`src/rtl/calc_arb_pkg.sv`:
```
// calc_arb_pkg: shared FSM encoding, widths and op codes for calc_arbiter.
package calc_arb_pkg;
  localparam int OP_W = 2;
  localparam int DATA_W = 4;
  typedef enum logic [2:0] {S_IDLE, S_LAUNCH, S_WAIT, S_RESP, S_DRAIN} state_e;
  typedef enum logic [OP_W-1:0] {OP_ADD, OP_SUB, OP_AND, OP_OR} op_e;
endpackage

```
`src/rtl/rr_picker.sv`:
```
// rr_picker: first pending request at or above ptr_i, wrapping, as one-hot and index.
module rr_picker #(
  parameter int NREQ = 2,
  parameter int IW = 1
) (
  input  logic [NREQ-1:0] req_i,
  input  logic [IW-1:0]   ptr_i,
  output logic [NREQ-1:0] gnt_o,
  output logic [IW-1:0]   idx_o,
  output logic            vld_o
);
  always_comb begin
    idx_o = '0;
    vld_o = 1'b0;
    // Walk from the farthest slot back so the closest one to ptr_i wins.
    for (int k = NREQ - 1; k >= 0; k--) begin
      if (req_i[(int'(ptr_i) + k) % NREQ]) begin
        idx_o = IW'((int'(ptr_i) + k) % NREQ);
        vld_o = 1'b1;
      end
    end
    gnt_o = vld_o ? NREQ'(1) << idx_o : '0;
  end
endmodule

```
`src/rtl/calc_arbiter.sv`:
```
// calc_arbiter: round-robin sharing of one small_calc_top between NREQ requesters,
// with registered operands, one-cycle ack and a watchdog on the calculator's done.
module calc_arbiter
  import calc_arb_pkg::*;
#(
  parameter int NREQ = 2,
  parameter int TIMEOUT = 15
) (
  input  logic                   clk,
  input  logic                   rst_n,
  input  logic [NREQ-1:0]        req_i,
  input  logic [OP_W*NREQ-1:0]   op_flat_i,
  input  logic [DATA_W*NREQ-1:0] x_flat_i,
  input  logic [DATA_W*NREQ-1:0] y_flat_i,
  output logic [NREQ-1:0]        ack_o,
  output logic [DATA_W-1:0]      rsp_data_o,
  output logic                   err_o,
  output logic                   busy_o,
  output logic                   go_calc_o,
  output logic [OP_W-1:0]        calc_op_o,
  output logic [DATA_W-1:0]      calc_x_o,
  output logic [DATA_W-1:0]      calc_y_o,
  input  logic                   calc_done_i,
  input  logic [DATA_W-1:0]      calc_out_i
);
  localparam int IW = (NREQ > 1) ? $clog2(NREQ) : 1;
  localparam int WW = $clog2(TIMEOUT + 1);
  state_e state_q, state_d;
  logic [IW-1:0] rr_q, rr_d, g_q, g_d, pick_idx;
  logic [NREQ-1:0] pick_gnt;
  logic pick_vld;
  logic [OP_W-1:0] op_q, op_d;
  logic [DATA_W-1:0] x_q, x_d, y_q, y_d, rsp_q, rsp_d;
  logic [WW-1:0] wdog_q, wdog_d;
  logic err_q, err_d;
  rr_picker #(.NREQ(NREQ), .IW(IW)) u_pick (
    .req_i(req_i),
    .ptr_i(rr_q),
    .gnt_o(pick_gnt),
    .idx_o(pick_idx),
    .vld_o(pick_vld)
  );
  always_ff @(posedge clk or negedge rst_n) begin
    if (!rst_n) begin
      state_q <= S_IDLE;
      rr_q    <= '0;
      g_q     <= '0;
      op_q    <= '0;
      x_q     <= '0;
      y_q     <= '0;
      wdog_q  <= '0;
      rsp_q   <= '0;
      err_q   <= 1'b0;
    end else begin
      state_q <= state_d;
      rr_q    <= rr_d;
      g_q     <= g_d;
      op_q    <= op_d;
      x_q     <= x_d;
      y_q     <= y_d;
      wdog_q  <= wdog_d;
      rsp_q   <= rsp_d;
      err_q   <= err_d;
    end
  end
  always_comb begin
    state_d = state_q;
    rr_d    = rr_q;
    g_d     = g_q;
    op_d    = op_q;
    x_d     = x_q;
    y_d     = y_q;
    wdog_d  = wdog_q;
    rsp_d   = rsp_q;
    err_d   = err_q;
    case (state_q)
      S_IDLE: if (pick_vld) begin
        g_d = pick_idx;
        for (int i = 0; i < NREQ; i++) begin
          if (pick_gnt[i]) begin
            op_d = op_flat_i[i*OP_W +: OP_W];
            x_d  = x_flat_i[i*DATA_W +: DATA_W];
            y_d  = y_flat_i[i*DATA_W +: DATA_W];
          end
        end
        state_d = S_LAUNCH;
      end
      S_LAUNCH: begin
        wdog_d  = '0;
        state_d = S_WAIT;
      end
      // A done arriving on the timeout cycle still wins over the abort.
      S_WAIT: begin
        wdog_d = wdog_q + WW'(1);
        if (calc_done_i) begin
          rsp_d   = calc_out_i;
          err_d   = 1'b0;
          state_d = S_RESP;
        end else if (wdog_q == WW'(TIMEOUT)) begin
          rsp_d   = '0;
          err_d   = 1'b1;
          state_d = S_RESP;
        end
      end
      S_RESP: begin
        rr_d    = (g_q == IW'(NREQ - 1)) ? '0 : g_q + IW'(1);
        state_d = S_DRAIN;
      end
      S_DRAIN: state_d = (err_q || !calc_done_i) ? S_IDLE : S_DRAIN;
      default: state_d = S_IDLE;
    endcase
  end
  always_comb begin
    go_calc_o  = state_q == S_LAUNCH;
    busy_o     = state_q != S_IDLE;
    ack_o      = (state_q == S_RESP) ? NREQ'(1) << g_q : '0;
    rsp_data_o = (state_q == S_RESP) ? rsp_q : '0;
    err_o      = (state_q == S_RESP) && err_q;
  end
  assign calc_op_o = op_q;
  assign calc_x_o  = x_q;
  assign calc_y_o  = y_q;
endmodule

```
`config.mk`:
```
export PLATFORM = ihp-sg13g2
export DESIGN_NAME = calc_arbiter
export DESIGN_NICKNAME = d
export VERILOG_FILES = /design/src/rtl/calc_arb_pkg.sv /design/src/rtl/rr_picker.sv /design/src/rtl/calc_arbiter.sv
export SDC_FILE = /design/constraint.sdc
export NUM_CORES = 1
export LEC_CHECK = 0
export CORE_UTILIZATION = 50
export DETAILED_ROUTE_END_ITERATION = 16
export DONT_BUFFER_PORTS = 1
export PLACE_DENSITY = 0.7
export SLEW_MARGIN = 20
export SYNTH_ARGS = -nofsm -noshare
export SYNTH_HDL_FRONTEND = slang
export SYNTH_SLANG_ARGS = --single-unit
```
`constraint.sdc`:
```
create_clock -name clk -period 1.9 [get_ports clk]
set_input_delay 0.475 -clock clk [delete_from_list [all_inputs] [get_ports clk]]
set_output_delay 0.475 -clock clk [all_outputs]
set_load 0.05 [all_outputs]
```
`ihp-sg13g2_excerpts/config.mk`:
```
# From ihp-sg13g2/config.mk (excerpt)
# A value set with ?= is a default, which the design's own settings replace.
export DONT_USE_CELLS += \
sg13g2_lgcp_1 \
sg13g2_sighold \
sg13g2_slgcp_1 \
sg13g2_dfrbp_2
export CORE_MARGIN ?= 17.5
export PLACE_DENSITY ?= 0.65
export MIN_ROUTING_LAYER    ?= Metal2
export MAX_ROUTING_LAYER    ?= Metal5
```
`ihp-sg13g2_excerpts/tech.lef`:
```
# From ihp-sg13g2/lef/sg13g2_tech.lef (excerpt)
LAYER Metal2
  TYPE ROUTING ;
  DIRECTION VERTICAL ;
  PITCH 0.48 ;
  WIDTH 0.20 ;
END Metal2
LAYER Metal3
  TYPE ROUTING ;
  DIRECTION HORIZONTAL ;
  PITCH 0.42 ;
  WIDTH 0.20 ;
END Metal3
LAYER Metal4
  TYPE ROUTING ;
  DIRECTION VERTICAL ;
  PITCH 0.48 ;
  WIDTH 0.20 ;
END Metal4
LAYER Metal5
  TYPE ROUTING ;
  DIRECTION HORIZONTAL ;
  PITCH 0.42 ;
  WIDTH 0.20 ;
END Metal5
# From ihp-sg13g2/lef/sg13g2_stdcell.lef (excerpt)
SITE CoreSite
  CLASS CORE ;
  SIZE 0.48 BY 3.78 ;
END CoreSite
```
`ihp-sg13g2_excerpts/setRC.tcl`:
```
# From ihp-sg13g2/setRC.tcl (excerpt)
# kohm/um and pF/um, for estimates until the routed wires are extracted.
set_layer_rc -layer Metal2 -resistance 2.53519E-03 -capacitance 1.69121E-04
set_layer_rc -layer Metal3 -resistance 1.54329E-03 -capacitance 1.82832E-04
set_layer_rc -layer Metal4 -resistance 6.31424E-04 -capacitance 1.66454E-04
set_layer_rc -layer Metal5 -resistance 6.84051E-04 -capacitance 8.57431E-05
set_wire_rc -signal -resistance 2.07259E-03 -capacitance 1.73072E-04
set_wire_rc -clock -resistance 2.48603E-03 -capacitance 1.44812E-04
```
`ihp-sg13g2_excerpts/cells.lib`:
```
/* Excerpt of the cell library that the flow read, with its values unchanged. Cells: for some kinds
   of gate, the type with the most instances after synthesis of run 1. It also covers part of the
   worst setup path after layout of run 1. Some of that path's arcs have their delay table, with
   only the index points near the path's slews and loads. The other tables are samples, cut to their
   first index points. Other cells, attributes and tables are omitted. */
/* ihp-sg13g2/lib/sg13g2_stdcell_typ_1p20V_25C.lib */
library (sg13g2_stdcell_typ_1p20V_25C) {
  delay_model : table_lookup;
  capacitive_load_unit (1,pf);
  leakage_power_unit : "1pW";
  time_unit : "1ns";
  voltage_unit : "1V";
  nom_temperature : 25;
  nom_voltage : 1.2;
  operating_conditions (sg13g2_stdcell_typ_1p20V_25C) {
    process : 1;
    temperature : 25;
    voltage : 1.2;
  }
  power_lut_template (POWER_7x7ds1) {
    variable_1 : input_transition_time;
    variable_2 : total_output_net_capacitance;
  }
  lu_table_template (TIMING_DELAY_7x7ds1) {
    variable_1 : input_net_transition;
    variable_2 : total_output_net_capacitance;
  }
  power_lut_template (passive_POWER_7x1ds1) {
    variable_1 : input_transition_time;
  }
  cell (sg13g2_a21oi_1) {
    area : 9.072;
    cell_leakage_power : 114.477;
    pin (Y) {
      direction : "output";
      function : "!((A1*A2)+B1)";
    }
    pin (A1) {
      direction : "input";
      capacitance : 0.00301392;
    }
    pin (A2) {
      direction : "input";
      capacitance : 0.00304949;
    }
    pin (B1) {
      direction : "input";
      capacitance : 0.00287829;
    }
  }
  cell (sg13g2_buf_1) {
    area : 7.2576;
    pin (X) {
      direction : "output";
      function : "A";
      timing () {
        related_pin : "A";
        timing_sense : positive_unate;
        timing_type : combinational;
        cell_rise (TIMING_DELAY_7x7ds1) {
          index_1 ("0.0186, 0.0966, 0.174");
          index_2 ("0.039, 0.0648, 0.108");
          values ( \
            "0.158891, 0.230819, 0.350969", \
            "0.192875, 0.26469, 0.385024", \
            "0.214343, 0.286279, 0.406452" \
          );
        }
        cell_fall (TIMING_DELAY_7x7ds1) {
          index_1 ("0.0186, 0.0966");
          index_2 ("0.0234, 0.039, 0.0648");
          values ( \
            "0.107891, 0.142774, 0.200168", \
            "0.142136, 0.177085, 0.234525" \
          );
        }
      }
    }
    pin (A) {
      direction : "input";
      capacitance : 0.00226339;
    }
  }
  cell (sg13g2_dfrbpq_1) {
    area : 48.9888;
    cell_leakage_power : 510.516;
    pin (Q) {
      direction : "output";
      function : "IQ";
      timing () {
        related_pin : "CLK";
        timing_sense : non_unate;
        timing_type : rising_edge;
        cell_fall (TIMING_DELAY_7x7ds1) {
          index_1 ("0.0186, 0.0966");
          index_2 ("0.001, 0.0234");
          values ( \
            "0.154285, 0.209118", \
            "0.191894, 0.246853" \
          );
        }
      }
    }
    pin (CLK) {
      direction : "input";
      capacitance : 0.00276968;
      internal_power () {
        rise_power (passive_POWER_7x1ds1) {
          index_1 ("0.0186, 0.0966, 0.174");
          values ( \
            "0.0110468, 0.0106605, 0.0106869" \
          );
        }
      }
    }
    pin (D) {
      direction : "input";
      capacitance : 0.00141962;
    }
    pin (RESET_B) {
      direction : "input";
      capacitance : 0.00508666;
    }
    ff (IQ,IQN) {
      clear : "RESET_B'";
      clocked_on : "CLK";
      next_state : "D";
    }
  }
  cell (sg13g2_inv_1) {
    area : 5.4432;
    cell_leakage_power : 63.0032;
    pin (Y) {
      direction : "output";
      function : "!(A)";
      internal_power () {
        related_pin : "A";
        rise_power (POWER_7x7ds1) {
          index_1 ("0.0186, 0.0966, 0.174");
          index_2 ("0.001, 0.0234");
          values ( \
            "0.00151837, 0.00195253", \
            "0.00151792, 0.00171085", \
            "0.0017014, 0.00165515" \
          );
        }
      }
    }
    pin (A) {
      direction : "input";
      capacitance : 0.00286745;
    }
  }
  cell (sg13g2_nand2_1) {
    area : 7.2576;
    pin (Y) {
      direction : "output";
      function : "!(A*B)";
      timing () {
        related_pin : "B";
        timing_sense : negative_unate;
        timing_type : combinational;
        cell_fall (TIMING_DELAY_7x7ds1) {
          index_1 ("0.0186, 0.0966, 0.174, 0.3294");
          index_2 ("0.001, 0.0234, 0.039");
          values ( \
            "0.0350609, 0.128175, 0.191859", \
            "0.0596944, 0.16506, 0.229528", \
            "0.0739712, 0.196359, 0.264002", \
            "0.0923331, 0.247586, 0.323694" \
          );
        }
      }
    }
    pin (A) {
      direction : "input";
      capacitance : 0.00288593;
    }
    pin (B) {
      direction : "input";
      capacitance : 0.00297812;
    }
  }
  cell (sg13g2_nor2_1) {
    area : 7.2576;
    pin (Y) {
      direction : "output";
      function : "!(A+B)";
      timing () {
        related_pin : "B";
        timing_sense : negative_unate;
        timing_type : combinational;
        cell_rise (TIMING_DELAY_7x7ds1) {
          index_1 ("0.0186, 0.0966");
          index_2 ("0.001, 0.0234");
          values ( \
            "0.0354437, 0.167884", \
            "0.0583183, 0.203188" \
          );
        }
      }
    }
    pin (A) {
      direction : "input";
      capacitance : 0.00304068;
    }
    pin (B) {
      direction : "input";
      capacitance : 0.00291906;
    }
  }
  cell (sg13g2_nor2b_1) {
    area : 9.072;
    pin (Y) {
      direction : "output";
      function : "!(A+!B_N)";
      timing () {
        related_pin : "A";
        timing_sense : negative_unate;
        timing_type : combinational;
        cell_rise (TIMING_DELAY_7x7ds1) {
          index_1 ("0.0186, 0.0966, 0.174");
          index_2 ("0.001, 0.0234");
          values ( \
            "0.035322, 0.168088", \
            "0.0582541, 0.20336", \
            "0.0706163, 0.236802" \
          );
        }
      }
    }
    pin (A) {
      direction : "input";
      capacitance : 0.00292348;
    }
    pin (B_N) {
      direction : "input";
      capacitance : 0.00226593;
    }
  }
  cell (sg13g2_o21ai_1) {
    area : 9.072;
    cell_leakage_power : 126.64;
    pin (Y) {
      direction : "output";
      function : "!((A1+A2)*B1)";
    }
    pin (A1) {
      direction : "input";
      capacitance : 0.00337155;
    }
    pin (A2) {
      direction : "input";
      capacitance : 0.0033406;
    }
    pin (B1) {
      direction : "input";
      capacitance : 0.00320963;
    }
  }
}
```
# The excerpt's cells in the synthesized netlist of run 1
[synth_cells_by_type]
columns = ["cell_type", "count", "total_area_um2"]
rows = [
  ["inv_1", 25, 136.1],
  ["dfrbpq_1", 24, 1175.7],
  ["a21oi_1", 14, 127.0],
  ["o21ai_1", 12, 108.9],
  ["nor2_1", 8, 58.1],
  ["nand2_1", 5, 36.3],
  ["buf_1", 4, 29.0],
  ["nor2b_1", 2, 18.1],
  ["types not in the excerpt (17)", 48, 580.6],
  ["all cells", 142, 2269.8],
]

# Slew, load and delay along the final worst setup path of run 1
# Loads are pin plus wire capacitance. Wire resistance can move a delay away from a plain table lookup.
[layout_path_start]
kind = "reg-to-output"
launch_clock_arrival_ns = 0.1942
[layout_arcs]
columns = ["cell_type", "arc", "edges", "wire_delay_in_ns", "input_slew_ns", "fanout", "load_cap_pF", "arc_delay_ns"]
rows = [
  ["dfrbpq_1", "CLK->Q", "rise->fall", 0.0000, 0.0676, 3, 0.0136, 0.2087],
  ["buf_1", "A->X", "fall->fall", 0.0002, 0.0500, 8, 0.0376, 0.1532],
  ["nor2b_1", "A->Y", "fall->rise", 0.0002, 0.1216, 3, 0.0117, 0.1350],
  ["nand2_1", "B->Y", "rise->fall", 0.0001, 0.1274, 3, 0.0119, 0.1197],
  ["nor2_1", "B->Y", "fall->rise", 0.0001, 0.0881, 1, 0.0031, 0.0693],
  ["buf_1", "A->X", "rise->rise", 0.0000, 0.0568, 1, 0.0519, 0.2110],
]
[layout_path_end]
arrival_ns = 1.0924
t_required_ns = 1.4250
path_slack_ns = 0.3326

==> impl_metrics.toml, run 1 <==
[worst_hold_path]
holdPathEnd = "state_q[2]$_DFFE_PN0P_"
min_from = "err_q$_DFFE_PN0P_"
hold_depth = 1
min_path_type = "flip-flop to flip-flop"

[timing]
setup_viol_count_final = 0
rsz0062_at_grt = "no"
fin_setup_tns_ns = 0
fmax_mhz = 638.0
max_slew_margin = 0.8241
tightest_slew_ns = 0.4410
drv_fanout = 0
min_period_over_period = 0.8249
hold_viol = 0
skew_ns = 0.003362
whs_ns = 0.3026
timing.final.ws_setup_ns = 0.3326
slew_viol_final = 0
final.min_clock_period_ns = 1.567

[detailed_routing]
drt-pass1-iter-count = 4
wl_metal4_um = 34
routed_wl_mm = 4.331
post_drt_wl_per_cell_um = 29.07
wl_metal2_mm = 2.284
vias_per_cell = 6.725
vias = 1002
ant_nets = 0
dr_wl_metal3_mm = 2.012
drc = 0
drt-initial-drc-count = 80

[die]
num_io_pins = 48
n_tap_cell = 0
fp.dieArea_um2 = 10480
die_h_um = 102.4
rows = 17
initial_utilization = 0.5294
fp.dieW_um = 102.4
coreArea_um2 = 4287

[grt]
grt_busiest_layer = "Metal2"
grt_use_total = 0.06159
grt_pass1_vias = 1083
gr-usage-metal4 = 0
grt_use_metal3 = 0.1021
antenna_found_initial = 0
grt_pass1_wl_mm = 7.077
grt_max_degree = 25
use_metal2 = 0.1505
overflow = 0

[pwr]
p_leak_nw = 133.2
p_sw_mw = 0.7590
internal-power_mw = 1.209
seqPwrFrac = 0.640
sw_frac_of_total = 0.3856
powerDensity_nw_per_um2 = 854.9
p_clk_frac = 0.077
max-vdd-ir-drop_v = 0.006262
share_comb_of_total_power = 0.283

[clock_network]
hold_buffers = 0
postCtsSetupRepairBufs = 0
cts_resized = 0
htreeDepth = 2
clk_latency_ns = 0.19
cts_tree = "built"
clkTransAtPathRegs_ns = 0.07
cts.sinks = 24
cts-root-buf = "buf_2"
cts_buffers = 5
cts_max_path_buffers = 2

[synth]
synth_top_area_frac = 0.5180
yosysWarnings = 1
avgSynthCellArea_um2 = 15.98
synth_cell_types = 25
synth-seq-area-share = 0.5180
synthCells = 142
synth_nets = 171
ys_seq_elements = 24
synth_area_um2 = 2270
synth_area_leaders = "dfrbpq_1 52%, a221oi_1 6.4%, inv_1 6.0%"
yosysTopAreaCell = "dfrbpq_1"

[final_layout]
areaGrowthSynthToFinish_pct = 1.439
final_cell_mix = "25 x inv_1, 24 x dfrbpq_1, 14 x a21oi_1, 12 x o21ai_1"
nNetsFinal = 180
layoutNonFillerInstCount = 149
drive_gt1_frac = 0.04027
fin_area_um2 = 2302
final_common_cell = "inv_1"
insertedDiodeCount = 0

[setup_path]
worstPathArrival_ns = 1.09
reg2reg_from = "state_q[2]$_DFFE_PN0P_"
reg2reg_setup_slack_ns = 0.61
r2r-end = "calc_y_o[3]$_DFFE_PN0P_"
cp.required_ns = 1.42
ff2ff_path_depth = 6
path_max_fanout = 8
startpoint_type = "flip-flop"
cp-end-kind = "primary output"
critical_path_class = "flip-flop to primary output"

[place]
hpwl_mm = 3.409
dpl_cell_area_um2 = 2257
dp.cells = 144
dp_slack_ns = 0.5542
numPortBuffers = 0
place_congestion = 0.5431

[flow_run]
cap_viol_max_count = 0

[outcome]
status = "finished, final reports clean"
==> sequential cells by signal (all words and copies together) (netlist names) <==
signal     count
rsp_q          4
err_q          1
rr_q           1
g_q            1
state_q        3
calc_x_o       4
calc_y_o       4
wdog_q         4
calc_op_o      2
==> layout make-up <==
type / count / area [um^2]
inverter: 25 / 136.1
timing repair buffer: 10 / 72.58
fill: 240 / 1985
sequential: 24 / 1176
clock buffer: 5 / 45.36
multi-input combinational: 85 / 872.7
==> synth_stat cells <==
master    instances
or2_1             2
buf_4             1
inv_1            25
nor2b_1           2
xnor2_1           1
nand2b_1          2
mux2_1            1
buf_8             1
nand3_1           6
buf_1             4
buf_2             2
xor2_1            2
o21ai_1          12
a221oi_1         10
and3_1            2
nor2_1            8
nand2_1           5
a22oi_1           1
a21oi_1          14
nor3_2            1
nand3b_1          4
dfrbpq_1         24
or3_1             1
nand4_1           6
and2_1            5
==> per-layer routing <==
metal,up-vias,part of all wire
Metal1,519,-
Metal2,475,0.53
Metal3,8,0.46
Metal4,0,0.0079
Metal5,-,0
==> through the flow <==
step | power, mW | utilization
6_report | 1.968 | 0.5370
2_1_floorplan | 1.711 | -
3_3_place_gp | 1.806 | 0.5264
5_1_grt | 2.087 | 0.5370
3_5_place_dp | 1.832 | 0.5264
4_1_cts | 1.976 | 0.5370
==> cells by family after synthesis <==
group           after synthesis  share of synthesized area
compound gates               37                     0.1726
xor+xnor                      3                    0.01918
buf+inv                      33                    0.09752
flops                        24                     0.5180
mux                           1                   0.007994
simple gates                 44                     0.1847
==> critical path, cell delays in order (launching register included) <==
cell and delay (ns):
dfrbpq_1 0.21, buf_1 0.15, nor2b_1 0.14, nand2_1 0.12
nor2_1 0.07, buf_1 0.21
==> power groups by stage <==
stage	registers [mW]	logic, mW	clock network [mW]
finish	1.26	0.557	0.153
global route	1.28	0.627	0.176
CTS	1.26	0.559	0.153
detailed placement	1.28	0.556	0
global placement	1.27	0.538	0
floorplan	1.22	0.488	0
==> how the worst max path moves through the flow <==
stage	slack [ns]	from	end	cells past startpoint
detailed placement	0.55	state_q[2]$_DFFE_PN0P_	err_o	5
floorplan	0.60	state_q[0]$_DFFE_PN0P_	ack_o[0]	3
global placement	0.58	state_q[2]$_DFFE_PN0P_	err_o	5
finish	0.33	state_q[2]$_DFFE_PN0P_	err_o	5
global route	0.19	state_q[2]$_DFFE_PN0P_	err_o	5
CTS	0.32	state_q[2]$_DFFE_PN0P_	err_o	5
No activity file was read; power rests on OpenSTA's default activity.
==> inputs of run 2 (changes only) <==
- clock period: 1.9 -> 1.6 ns (I/O delays scaled with it)
==> impl_metrics.toml, run 2 (synthesized netlist as in run 1, its figures left out) <==
[place]
place_congestion = 0.5553
hpwl_mm = 3.341
numPortBuffers = 0
dpl_cell_area_um2 = 2264
dp_slack_ns = 0.2998
dp.cells = 145

[final_layout]
multi_input_area_um2 = 876.4
final_common_cell = "inv_1"
insertedDiodeCount = 0
layoutNonFillerInstCount = 150
seq_area_um2 = 1176
final_cell_mix = "25 x inv_1, 24 x dfrbpq_1, 14 x a21oi_1, 12 x o21ai_1, 10 x a221oi_1"
areaGrowthSynthToFinish_pct = 2.078
nNetsFinal = 181
nFillCells = 252
fin_area_um2 = 2317
drive_gt1_frac = 0.06000

[pwr]
p_sw_mw = 0.8899
sw_frac_of_total = 0.3812
powerDensity_nw_per_um2 = 1008
seqPwrFrac = 0.637
internal-power_mw = 1.444
power.total_mw = 2.334
share_comb_of_total_power = 0.287
max-vdd-ir-drop_v = 0.005555
p_leak_nw = 130.4
p_clk_frac = 0.076

[clock_network]
cts-root-buf = "buf_2"
cts.sinks = 24
hold_buffers = 0
cts_buffers = 5
cts_max_path_buffers = 2
htreeDepth = 2
clk_latency_ns = 0.20
cts_tree = "built"
clkTransAtPathRegs_ns = 0.06

[die]
fp.dieW_um = 102.4
rows = 17
num_io_pins = 48
fp.dieArea_um2 = 10480
coreArea_um2 = 4287
die_h_um = 102.4
initial_utilization = 0.5294
n_tap_cell = 0

[grt]
grt_pass1_vias = 1064
grt_max_degree = 25
antenna_found_initial = 0
grt_pass1_wl_mm = 6.912
grt_use_total = 0.05971
overflow = 0

[detailed_routing]
vias = 1001
drc = 0
vias_per_cell = 6.673
post_drt_wl_per_cell_um = 27.82
ant_nets = 0
drt-initial-drc-count = 48
drt-pass1-iter-count = 4
routed_wl_mm = 4.173

[worst_hold_path]
min_path_type = "input pin to flip-flop"

[setup_path]
cp-end-kind = "primary output"
ff2ff_path_depth = 6
critical_path_class = "flip-flop to primary output"
worstPathArrival_ns = 1.04
reg2reg_from = "state_q[2]$_DFFE_PN0P_"
crit_end = "rsp_data_o[2]"
r2r-end = "calc_y_o[1]$_DFFE_PN0P_"
timing.critical_path.from = "state_q[0]$_DFFE_PN0P_"
cp.required_ns = 1.20
reg2reg_setup_slack_ns = 0.32
startpoint_type = "flip-flop"
path_max_fanout = 7

[timing]
drv_fanout = 0
skew_ns = 0.003125
timing.final.ws_setup_ns = 0.1556
tightest_slew_ns = 0.3595
fin_setup_tns_ns = 0
min_period_over_period = 0.9028
fmax_mhz = 692.3
rsz0062_at_grt = "no"
hold_viol = 0
max_slew_margin = 0.8566
slew_viol_final = 0
setup_viol_count_final = 0
final.min_clock_period_ns = 1.444

[outcome]
status = "finished, final reports clean"

[flow_run]
cap_viol_max_count = 0
run 2: how the worst min path moves through the flow:
stage                                  from                endpoint  slack (ns)  depth (start not counted)
final                           calc_done_i       err_q$_DFFE_PN0P_        0.28                          1
after CTS                       calc_done_i       err_q$_DFFE_PN0P_        0.27                          1
after floorplan           err_q$_DFFE_PN0P_  state_q[2]$_DFFE_PN0P_        0.26                          1
after global routing            calc_done_i       err_q$_DFFE_PN0P_        0.26                          1
after global placement    err_q$_DFFE_PN0P_  state_q[2]$_DFFE_PN0P_        0.28                          1
after detailed placement  err_q$_DFFE_PN0P_  state_q[2]$_DFFE_PN0P_        0.28                          1
run 2: metal layers:
metal | routed length (um) | track usage
Metal2 | 2070 | 0.1500
Metal5 | 0 | 0
Metal4 | 96 | 0
Metal3 | 2006 | 0.09592
run 2: per-stage QoR:
stage	hold WS [ns]	util
detailed placement	0.2823	0.5281
CTS	0.2718	0.5387
global route	0.2626	0.5404
global placement	0.2788	0.5281
floorplan	0.2573	-
finish	0.2766	0.5404
run 2: power groups by stage:
stage	clock (mW)	sequential [mW]	combinational [mW]
final	0.177	1.49	0.670
after global routing	0.203	1.52	0.758
after CTS	0.182	1.49	0.666
after detailed placement	0	1.50	0.668
after global placement	0	1.50	0.649
after floorplan	0	1.45	0.580
run 2: cell type report:
type | count | share of cell area
Sequential cell | 24 | 0.5074
Multi-Input combinational cell | 85 | 0.3782
Inverter | 25 | 0.05873
Timing Repair Buffer | 11 | 0.03602
Clock buffer | 5 | 0.01958
run 2: worst max-delay path, cell delays in order, from the launching register on:
cell	delay, ns
dfrbpq_1	0.27
nand2b_1	0.10
nor2_1	0.20
and2_1	0.28
run 2: timing repair:
action | in CTS | in global routing
hold endpoints to repair | 0 | 0
setup buffers | 0 | 0
setup endpoints to repair | 0 | 2
resized for setup | 0 | 3
==> inputs of run 3 (changes only) <==
- CORE_ASPECT_RATIO: default -> 1.25
- CORE_UTILIZATION: 50 -> 30
- GPL_ROUTABILITY_DRIVEN: default -> 0
- PLACE_DENSITY: 0.7 -> 0.47
==> impl_metrics.toml, run 3 (synthesized netlist as in run 1, its figures left out) <==
[grt]
grt_max_degree = 25
antenna_found_initial = 0
grt_use_total = 0.04560
overflow = 0
grt_pass1_vias = 1050
grt_pass1_wl_mm = 7.207

[timing]
fmax_mhz = 684.4
slew_viol_final = 0
tightest_slew_ns = 0.3518
fin_setup_tns_ns = 0
max_slew_margin = 0.8597
whs_ns = 0.2880
drv_fanout = 0
final.min_clock_period_ns = 1.461
setup_viol_count_final = 0
skew_ns = 0.005138
rsz0062_at_grt = "no"
hold_viol = 0
min_period_over_period = 0.9133

[pwr]
p_leak_nw = 313.7
max-vdd-ir-drop_v = 0.006844
power.total_mw = 2.408
powerDensity_nw_per_um2 = 1030

[detailed_routing]
drc = 0
wl_metal4_um = 33
dr_wl_metal3_mm = 2.181
wl_metal2_mm = 2.413
drt-initial-drc-count = 38
ant_nets = 0
drt-pass1-iter-count = 4
routed_wl_mm = 4.629
vias = 946
post_drt_wl_per_cell_um = 30.86
vias_per_cell = 6.307

[place]
dp.cells = 145
hpwl_mm = 3.645
numPortBuffers = 0

[setup_path]
ff2ff_path_depth = 6
cp.required_ns = 1.20
crit_family = "simple AND/OR/NAND/NOR gates"
critical_path_class = "flip-flop to primary output"
timing.critical_path.from = "state_q[0]$_DFFE_PN0P_"
reg2reg_from = "state_q[2]$_DFFE_PN0P_"
worstPathArrival_ns = 1.06
crit_end = "rsp_data_o[0]"
path_max_fanout = 7
path_depth = 3
reg2reg_setup_slack_ns = 0.34
cpPeakStageDelay_ns = 0.29
startpoint_type = "flip-flop"
critical_path.slowest_cell = "and2_1"
path_buf_inv = 0
cp-end-kind = "primary output"
crit_chain = "nand2b_1 -> nor2_1 -> and2_1"
r2r-end = "calc_y_o[3]$_DFFE_PN0P_"

[clock_network]
cts_tree = "built"
hold_buffers = 0
cts-root-buf = "buf_4"
clk_latency_ns = 0.19
cts_buffers = 5
htreeDepth = 2
cts_max_path_buffers = 2
cts.sinks = 24
clkTransAtPathRegs_ns = 0.05
cts_resized = 0
postCtsSetupRepairBufs = 0

[final_layout]
areaGrowthSynthToFinish_pct = 2.958
insertedDiodeCount = 0
final_cell_mix = "25 x inv_1, 24 x dfrbpq_1, 14 x a21oi_1, 12 x o21ai_1, 11 x buf_1"
drive_gt1_frac = 0.04000
nNetsFinal = 181
final_common_cell = "inv_1"
layoutNonFillerInstCount = 150

[die]
initial_utilization = 0.3108
n_tap_cell = 0
num_io_pins = 48
rows = 25
fp.dieArea_um2 = 14920
die_h_um = 132.3
fp.dieW_um = 112.8
coreArea_um2 = 7303

[flow_run]
cap_viol_max_count = 0

[worst_hold_path]
min_path_type = "input pin to flip-flop"

[outcome]
status = "finished, final reports clean"
[run 3: cell count changes in the layout (fill, tap and decap cells not counted)]
cell / before / now
nor2b_2: 1 / 0
buf_2: 7 / 0
buf_4: 0 / 5
nor2b_1: 1 / 2
buf_1: 9 / 11
[run 3: worst min path at each step]
stage,slack [ns],endpoint,depth (start not counted),from
2_1_floorplan,0.26,state_q[2]$_DFFE_PN0P_,1,err_q$_DFFE_PN0P_
3_3_place_gp,0.30,rr_q$_DFFE_PN0P_,1,g_q$_DFFE_PN0P_
3_5_place_dp,0.28,state_q[2]$_DFFE_PN0P_,1,err_q$_DFFE_PN0P_
4_1_cts,0.29,err_q$_DFFE_PN0P_,1,calc_done_i
5_1_grt,0.28,err_q$_DFFE_PN0P_,1,calc_done_i
6_report,0.29,err_q$_DFFE_PN0P_,1,calc_done_i
[run 3: metrics by stage]
step / cell area [um^2] / setup slack, ns / utilization
2_1_floorplan: 2270 / 0.3786 / -
3_3_place_gp: 2264 / 0.3328 / 0.3101
3_5_place_dp: 2264 / 0.3305 / 0.3101
4_1_cts: 2337 / 0.1108 / 0.3200
5_1_grt: 2337 / 0.01649 / 0.3200
6_report: 2337 / 0.1388 / 0.3200
[run 3: area by class of cell]
cell class	count	area [um^2]
Fill cell	508	4966
Clock buffer	5	72.58
Timing Repair Buffer	11	79.83
Sequential cell	24	1176
Inverter	25	136.1
Multi-Input combinational cell	85	872.7
[run 3: power by group]
part,internal (mW),switching [mW],total (mW)
Combinational,0.218,0.452,0.670
Sequential,1.16,0.335,1.50
Clock,0.115,0.124,0.239
[run 3: per-layer routing]
layer	vias up	share of wire	GRT usage
Metal1	523	-	-
Metal2	415	0.52	0.1125
Metal3	8	0.47	0.07380
Metal4	0	0.0071	0
Metal5	-	0	0
